[src/rtl/txpause_gate.sv]
`default_nettype none
// ============================================================================
// Module   : txpause_gate
// Purpose  : 64-bit AXIS TX gate that holds new frames off while the peer has
//            the link paused (802.3x), through a 1-cycle registered skid stage.
// Options  : define TXPAUSE_STATS_EN to build the pause statistics counters.
// Revision : 1.0 - initial release
// ============================================================================
module txpause_gate #(
  parameter int RESUME_DELAY = 4
) (
  input  logic        clk,
  input  logic        rst,
  input  logic        cfg_tx_pause_honor,
  input  logic        rx_pause_active,
  input  logic [63:0] s_tdata,
  input  logic [7:0]  s_tkeep,
  input  logic        s_tvalid,
  input  logic        s_tlast,
  input  logic        s_tuser,
  output logic        s_tready,
  output logic [63:0] m_tdata,
  output logic [7:0]  m_tkeep,
  output logic        m_tvalid,
  output logic        m_tlast,
  output logic        m_tuser,
  input  logic        m_tready,
  output logic        tx_paused,
  output logic [31:0] stat_pause_cycles,
  output logic [15:0] stat_pause_events
);

  localparam int c_CNT_W = (RESUME_DELAY < 1) ? 1 : $clog2(RESUME_DELAY + 1);
  localparam logic [c_CNT_W-1:0] c_RESUME_LOAD = c_CNT_W'(RESUME_DELAY);

  typedef enum logic [1:0] {
    S_IDLE   = 2'd0,
    S_FRAME  = 2'd1,
    S_PAUSED = 2'd2
  } state_t;

  state_t              r_state;
  state_t              w_state_nxt;
  logic [c_CNT_W-1:0]  r_resume_cnt;
  logic                w_pause_req;
  logic                w_idle_block;
  logic                w_accept;
  logic                w_enter_pause;
  logic                w_gate_nxt;
  logic                w_main_free;
  logic                w_skid_nxt;
  logic                r_ready;
  logic                r_tx_paused;
  logic                r_m_valid;
  logic                r_sk_valid;
  logic [73:0]         r_main;
  logic [73:0]         r_skid;
  logic [73:0]         w_in_beat;

  // Counter is reloaded every paused cycle, so the hold-off runs from the first low cycle.
  always_ff @(posedge clk) begin
    if (rst) begin
      r_resume_cnt <= '0;
    end else if (rx_pause_active) begin
      r_resume_cnt <= c_RESUME_LOAD;
    end else if (r_resume_cnt != '0) begin
      r_resume_cnt <= r_resume_cnt - 1'b1;
    end
  end

  assign w_pause_req  = cfg_tx_pause_honor & (rx_pause_active | (r_resume_cnt != '0));
  // Masking here keeps a frame from starting in the very cycle idle sees the request.
  assign w_idle_block = (r_state == S_IDLE) & w_pause_req;
  assign s_tready     = r_ready & ~rst & ~w_idle_block;
  assign w_accept     = s_tvalid & s_tready;
  assign w_in_beat    = {s_tuser, s_tlast, s_tkeep, s_tdata};

  always_comb begin
    w_state_nxt   = r_state;
    w_enter_pause = 1'b0;
    w_gate_nxt    = 1'b0;
    case (r_state)
      S_IDLE: begin
        if (w_accept) begin
          w_state_nxt = s_tlast ? S_IDLE : S_FRAME;
        end else if (w_pause_req) begin
          w_state_nxt   = S_PAUSED;
          w_enter_pause = 1'b1;
        end
      end
      S_FRAME: begin
        if (w_accept && s_tlast) begin
          w_state_nxt = S_IDLE;
        end
      end
      S_PAUSED: begin
        if (!w_pause_req) begin
          w_state_nxt = S_IDLE;
        end
      end
      default: w_state_nxt = S_IDLE;
    endcase
    case (w_state_nxt)
      S_IDLE:  w_gate_nxt = ~w_pause_req;
      S_FRAME: w_gate_nxt = 1'b1;
      default: w_gate_nxt = 1'b0;
    endcase
  end

  always_ff @(posedge clk) begin
    if (rst) begin
      r_state     <= S_IDLE;
      r_tx_paused <= 1'b0;
    end else begin
      r_state     <= w_state_nxt;
      r_tx_paused <= (w_state_nxt == S_PAUSED);
    end
  end

  assign w_main_free = ~r_m_valid | m_tready;
  assign w_skid_nxt  = r_sk_valid ? ~w_main_free : (w_accept & ~w_main_free);

  always_ff @(posedge clk) begin
    if (rst) begin
      r_main     <= '0;
      r_skid     <= '0;
      r_m_valid  <= 1'b0;
      r_sk_valid <= 1'b0;
      r_ready    <= 1'b1;
    end else begin
      if (w_main_free) begin
        if (r_sk_valid) begin
          r_main    <= r_skid;
          r_m_valid <= 1'b1;
        end else if (w_accept) begin
          r_main    <= w_in_beat;
          r_m_valid <= 1'b1;
        end else begin
          r_m_valid <= 1'b0;
        end
      end else if (w_accept) begin
        r_skid <= w_in_beat;
      end
      r_sk_valid <= w_skid_nxt;
      r_ready    <= ~w_skid_nxt & w_gate_nxt;
    end
  end

  assign m_tdata   = r_main[63:0];
  assign m_tkeep   = r_main[71:64];
  assign m_tlast   = r_main[72];
  assign m_tuser   = r_main[73];
  assign m_tvalid  = r_m_valid;
  assign tx_paused = r_tx_paused;

`ifdef TXPAUSE_STATS_EN
  logic [31:0] r_stat_cycles;
  logic [15:0] r_stat_events;
  logic        w_count_cycle;

  // The entry cycle already has s_tready held low, so it counts as paused time.
  assign w_count_cycle = (r_state == S_PAUSED) | w_enter_pause;

  always_ff @(posedge clk) begin
    if (rst) begin
      r_stat_cycles <= '0;
      r_stat_events <= '0;
    end else begin
      if (w_count_cycle && (r_stat_cycles != 32'hFFFF_FFFF)) begin
        r_stat_cycles <= r_stat_cycles + 32'd1;
      end
      if (w_enter_pause && (r_stat_events != 16'hFFFF)) begin
        r_stat_events <= r_stat_events + 16'd1;
      end
    end
  end

  assign stat_pause_cycles = r_stat_cycles;
  assign stat_pause_events = r_stat_events;
`else
  assign stat_pause_cycles = 32'd0;
  assign stat_pause_events = 16'd0;
`endif

endmodule
`default_nettype wire
[config.mk]
export PLATFORM = asap7
export DESIGN_NAME = txpause_gate
export DESIGN_NICKNAME = d
export VERILOG_FILES = /design/src/rtl/txpause_gate.sv
export SDC_FILE = /design/constraint.sdc
export NUM_CORES = 1
export LEC_CHECK = 0
export ABC_AREA = 1
export BUFFER_PORTS_ARGS = -buffer_cell BUFx2_ASAP7_75t_R
export CAP_MARGIN = 0
export CORE_MARGIN = 2.5
export CORE_UTILIZATION = 51
export CORNER = TC
export CTS_CLUSTER_DIAMETER = 40
export DETAILED_ROUTE_END_ITERATION = 8
export GPL_ROUTABILITY_DRIVEN = 1
export MAX_ROUTING_LAYER = M5
export PLACE_DENSITY = 0.79
export REMOVE_ABC_BUFFERS = 1
export SLEW_MARGIN = 20
export SYNTH_ARGS = -nofsm -noshare
export SYNTH_HDL_FRONTEND = slang
export SYNTH_SLANG_ARGS = --single-unit
[constraint.sdc]
# times in ps, capacitances in fF
create_clock -name clk -period 240 [get_ports clk]
set_input_delay 24 -clock clk [delete_from_list [all_inputs] [get_ports clk]]
set_output_delay 24 -clock clk [all_outputs]
set_load 2 [all_outputs]
Yosys cells after proc, flatten, opt, wreduce, memory -nomap -nowiden
Cells that the tools add are included.
Cells by class
  $add $sub $neg: 1
  equal/unequal tests: 4
  multiplexer cells: 14
  bitwise logic cells: 15
  reductions and logical operators: 9
Operators by type and width (number)
  2-to-1 mux 74 bit: 2
  2-to-1 mux 2 bit: 4
  AND 1 bit: 7
  2-to-1 mux 3 bit: 2
  NOT 1 bit: 6
  case mux 2 bit (3 select lines): 1
  equality test 2 x 1 -> 1 bit, second input constant: 2
  equality test 2 bit, second input constant: 2
  logical NOT 2 bit: 2
  2-to-1 mux 1 bit: 4
  AND reduction 2 bit: 2
  nonzero test 2 bit: 2
  nonzero test 3 bit: 1
  subtractor 3 x 1 -> 3 bit, second input constant: 1
  bitwise OR 1 bit: 2
  case mux 1 bit (2 select lines): 1
  OR reduction 2 bit: 1
  logical AND 1 bit: 1
Word-level totals
  register bits after elaboration: 157
  logic and storage cells: 52

Depth between registers and ports, before layout
  word-level depth: 13
  mapped depth: 10

Least setup slack after synthesis
OpenSTA, ideal clock, no wires.
  path kind: reg-to-reg
  start: register r_resume_cnt[0]
  end: register r_main[0]
  arrival: 251.0 ps
  data required time: 218.5 ps
  setup slack: -32.4 ps
  cell stages (with the launch flop): 11
  cells stage by stage: DFFHQNx1 -> NAND3x1 -> OAI21x1 -> OAI21x1 -> OAI21x1 -> BUFx6f -> INVx2 -> BUFx12f -> BUFx12f -> OAI21x1 -> AOI21x1
Between the ends
  longest elaborated chain between the ends: 9
RTL lines
  start, declared: RTL line 44  | logic [c_CNT_W-1:0] r_resume_cnt;
  start signal, assigned: RTL line 65  | r_resume_cnt <= c_RESUME_LOAD;
  start signal, assigned: RTL line 67  | r_resume_cnt <= r_resume_cnt - 1'b1;
  nonzero test 3 bit: RTL line 71  | assign w_pause_req = cfg_tx_pause_honor & (rx_pause_active | (r_resume_cnt != '0));
  bitwise OR 1 bit: RTL line 71
  AND 1 bit: RTL line 71
  AND 1 bit: RTL line 73  | assign w_idle_block = (r_state == S_IDLE) & w_pause_req;
  NOT 1 bit: RTL line 74  | assign s_tready = r_ready & ~rst & ~w_idle_block;
  AND 1 bit: RTL line 74
  AND 1 bit: RTL line 75  | assign w_accept = s_tvalid & s_tready;
  nonzero test 2 bit (no line)
  AND reduction 2 bit (no line)
  end signal, assigned: RTL line 133  | r_main <= r_skid;
  end signal, assigned: RTL line 136  | r_main <= w_in_beat;
  end, declared: RTL line 56  | logic [73:0] r_main;
Every way passes these cells.
A chain may end at the register's enable or synchronous reset.

Worst setup path in the final report
  start: register r_resume_cnt[1]
  end: register r_skid[44]
Between the ends
  longest elaborated chain between the ends: 8
RTL lines
  nonzero test 3 bit: RTL line 71
  bitwise OR 1 bit: RTL line 71
  AND 1 bit: RTL line 71
  AND 1 bit: RTL line 73
  NOT 1 bit: RTL line 74
  AND 1 bit: RTL line 74
  AND 1 bit: RTL line 75
  AND reduction 2 bit (no line)
  end signal, assigned: RTL line 142  | r_skid <= w_in_beat;
  end, declared: RTL line 57  | logic [73:0] r_skid;
Every way passes these cells.

==> tab_implementation.tex <==
\begin{tabular}{lr}
\hline
Metric & Value \\
\hline
\multicolumn{2}{l}{\textbf{Synth}} \\
\quad Cell types with the largest area share after synthesis & DFFHQNx1 35\%, AOI21x1 14\%, AO21x1 10\%, NAND3x1 9.3\%, OAI21x1 7.1\% \\
\quad Portion of the post-synthesis area used by sequential elements & 35.3\% \\
\quad Yosys synthesis warning count & 1 \\
\quad Combined area of all synthesized cells & 129 um2 \\
\quad Dominant register cell in the synthesized netlist & DFFHQNx1 \\
\quad Dominant cell type by area after synthesis & DFFHQNx1 \\
\quad \#FFs+latches synth & 156 \\
\quad Post-synth ARST share & 0\% \\
\quad Gate count of the mapped netlist & 997 \\
\quad Post-synth top area share & 35.3\% \\
\quad Most instantiated library cell after synthesis & DFFHQNx1 \\
\quad Syn avg cell area & 0.129 um2 \\
\quad Unique cell type count in the Yosys netlist & 18 \\
\quad Most used standard cells in the synthesized netlist & 156 x DFFHQNx1, 151 x AOI21x1, 149 x AO21x1 \\
\multicolumn{2}{l}{\textbf{Clocking}} \\
\quad Clock network latency to the later pin of the worst-skew pair & 85 ps \\
\quad Total number of H-tree levels & 4 \\
\quad Register clock-pin slew on the reported worst setup and hold paths & 17 ps \\
\quad Buffer type at the clock tree root & BUFx4 \\
\quad Number of clock sinks & 156 \\
\quad CTS tree & done \\
\quad Clock Tree Buf Depth & 2 \\
\quad Cts bufs inserted & 17 \\
\multicolumn{2}{l}{\textbf{Finish}} \\
\quad Number of nets in the final layout & 1458 \\
\quad Post-layout instance count excluding filler cells & 1507 \\
\quad Layout area overhead & 32.3\% \\
\quad Filler Cells Inserted & 1112 \\
\quad Number of inserted diodes & 0 \\
\quad Proportion of layout cells with a drive suffix above 1 & 38.8\% \\
\quad Post-layout instance area & 170 um2 \\
\multicolumn{2}{l}{\textbf{Drt}} \\
\quad Highest routed layer & M5 \\
\quad Average detailed-routed wire length per instance & 2.07 um \\
\quad Via density & 6.60 \\
\quad Detailed-routed wire length on M4 & 317 um \\
\quad Initial drt markers & 204 \\
\quad Vias post-DR & 9947 \\
\quad Detail Route M3 WL & 1530 um \\
\quad ANT nets after route & 0 \\
\quad Total routed wirelength & 3110 um \\
\quad Initial DRT Pass Iterations & 3 \\
\quad Number of DRC violations after detailed routing & 0 \\
\quad M2 WL & 1140 um \\
\multicolumn{2}{l}{\textbf{Setup path}} \\
\quad Critical path start-end classification & reg2reg \\
\quad Crit end category & register \\
\quad Critical path destination & r\_skid[44] \\
\quad Slowest cell on the critical path & DFFHQNx1 \\
\quad Most frequent CP cell & OAI21x1 \\
\quad Critical R2R Launch & r\_resume\_cnt[1] \\
\quad Largest stage delay on the critical path & 60 ps \\
\quad Startpoint class of the critical path & register \\
\quad Cell depth of the worst setup path & 9 \\
\quad Origin of the worst setup path & r\_resume\_cnt[1] \\
\quad Worst reg2reg endpoint & r\_skid[44] \\
\quad Reg2Reg Depth & 9 \\
\quad Data required time at the worst endpoint & 311 ps \\
\quad Dominant delay contributor by cell family on the critical path & simple AND/OR/NAND/NOR gates \\
\quad Cells along the critical path & NAND3x1 > OAI21x1 > OAI21x1 > BUFx3 > NOR2x1 > AND2x4 > BUFx16f > NAND2x1 > AOI21x1 \\
\quad Worst path arrival time & 358 ps \\
\quad WP buf/inv & 2 \\
\quad Biggest fanout along the worst timing path & 30 \\
\quad FF-to-FF setup slack & -48 ps \\
\multicolumn{2}{l}{\textbf{Place}} \\
\quad Place WS & -21.9 ps \\
\quad Dpl cells & 1236 \\
\quad RePlAce Congestion & 0.595 \\
\quad Count of input and output buffers & 156 \\
\quad Cell area reported after detailed placement & 140 um2 \\
\quad Placed wire-length estimate & 2070 um \\
\multicolumn{2}{l}{\textbf{Timing}} \\
\quad Minimum period implied by the final worst setup slack & 288 ps \\
\quad Setup TNS after final layout & -5099 ps \\
\quad Maximum clock skew at final layout & 5.99 ps \\
\quad Setup-failing EPs final & 153 \\
\quad Max-slew violation total from the final report & 0 \\
\quad RSZ-0062 raised after global routing & yes \\
\quad Tightest slew margin relative to the limit & 36.7\% \\
\quad Final worst setup slack & -47.7 ps \\
\quad Hold violation count in the final report & 0 \\
\quad Slew @ Worst Pin & 203 ps \\
\quad Crit share post-route & 120\% \\
\quad Max frequency & 3480 MHz \\
\multicolumn{2}{l}{\textbf{Floorplanning}} \\
\quad Horizontal die dimension & 20.9 um \\
\quad Starting density of the core & 52.0\% \\
\quad Standard-cell row count & 58 \\
\quad Die height & 20.9 um \\
\quad Die outline area & 436 um2 \\
\quad Boundary Pins & 205 \\
\quad Floorplan core area & 248 um2 \\
\multicolumn{2}{l}{\textbf{Pwr}} \\
\quad Power density over the cells & 12100 mW/mm2 \\
\quad Reported leakage power & 159 nW \\
\quad Total Power & 2.06 mW \\
\quad Worst IR Drop VDD & 0.00576 V \\
\quad Fraction of power spent switching nets & 27.6\% \\
\quad Combinational share of power & 18.9\% \\
\quad Switching component of the power & 570 uW \\
\quad Internal power & 1.49 mW \\
\quad Sequential power share & 39.5\% \\
\quad Clock power frac & 41.6\% \\
\multicolumn{2}{l}{\textbf{Status}} \\
\quad Failing checks & setup timing \\
\quad Status & finished with violations \\
\multicolumn{2}{l}{\textbf{Run}} \\
\quad Maximum Capacitance Violations & 0 \\
\multicolumn{2}{l}{\textbf{Global route}} \\
\quad Gr usage total & 10.7\% \\
\quad Vias in the first global route & 9328 \\
\quad Pin count of the biggest net entering global routing & 68 \\
\quad Wire length of the first global-routing pass & 4730 um \\
\quad Overflow left after global routing & 0 \\
\multicolumn{2}{l}{\textbf{Hold path}} \\
\quad Type of the tightest min-delay check & in2reg \\
\hline
\end{tabular}
## layout by cell type, fill, tap and decap left out, types with 3 or more instances in the layout
cell type	n
NAND2x1	54
BUFx24	6
OAI21x1	78
BUFx2	381
NAND3x2	22
BUFx6f	28
AND2x2	3
NOR2x1	81
INVx1	81
DFFHQNx1	155
INVx5	3
AOI21x1	151
NAND2x2	21
NAND3x1	53
BUFx10	21
BUFx12f	4
BUFx3	34
TIELOx1	48
AO21x1	149
## layer usage
layer	vias to the layer above	track usage [%]
M3	539	16.8
M1	3927	-
M6	0	-
M5	0	2.07
M2	5352	17.7
M7	-	-
M4	129	3.46
## flip-flops by register name, indices dropped and copies added, names as in the netlist
signal and flops:
r_resume_cnt 3, r_main 74, r_state 2, r_ready 1, m_tvalid 1, r_sk_valid 1, r_skid 74
## metrics by stage
stage | utilization (%) | hold slack [ps]
final | 68.8 | 3.34
after global routing | 68.8 | 1.04
after CTS | 66.8 | 0.229
after detailed placement | 56.5 | 53.5
after global placement | 56.5 | 53.0
after floorplan | - | 18.7
## kinds of logic (layout without fill, tap and decap cells)
family                    count (synthesis)  count (layout)  share of synthesized area, %
AOI/OAI and AO/OA                       379             379                          30.9
and+or+nand+nor                         237             237                          20.3
buffers and inverters                   223             570                          13.2
DFF                                     156             156                          35.3
other                                     1              48                        0.0340
xor gates and xnor gates                  1               1                         0.125
## layout make-up
class,count,area (um2),share of cell area [%]
Clock inverter,8,1.52,0.890
Inverter,84,3.78,2.22
Clock buffer,24,5.60,3.29
Timing Repair Buffer,454,38.0,22.3
Tap cell,116,3.38,1.99
Multi-Input combinational cell,617,70.4,41.3
Tie cell,48,2.10,1.23
Sequential cell,156,45.5,26.7
## power by group through the flow
stage / logic, mW / clock network [mW] / registers, mW
floorplan: 0.179 / 0 / 0.843
global placement: 0.290 / 0 / 0.842
detailed placement: 0.291 / 0 / 0.842
CTS: 0.367 / 0.865 / 0.815
global route: 0.409 / 0.888 / 0.814
finish: 0.390 / 0.859 / 0.815
## tightest hold or removal path: stages
cell	delay (ps)
BUFx2	16
BUFx2	18
BUFx2	18
NAND2x1	13
AOI21x1	10
## repair_timing
| item | CTS | global route |
|---|---|---|
| endpoints found under the setup margin | 151 | 153 |
| pin swaps | 3 | 10 |
| cloned | 1 | 1 |
| hold buffers | 222 | 4 |
| hold endpoints to repair | 154 | 4 |
| gates resized for setup | 30 | 39 |
| setup buffers | 4 | 7 |
## worst min path at each step
| stage | from | end | slack (ps) | cells past startpoint |
|---|---|---|---|---|
| floorplan | rst | r_main[0] | 19 | 1 |
| global placement | s_tdata[16] | r_skid[16] | 53 | 3 |
| detailed placement | s_tdata[6] | r_skid[6] | 54 | 3 |
| CTS | s_tdata[21] | r_skid[21] | 0.2 | 5 |
| global route | s_tdata[21] | r_skid[21] | 1 | 5 |
| finish | s_tdata[21] | r_skid[21] | 3 | 5 |
(Power assumes the default switching activity.)
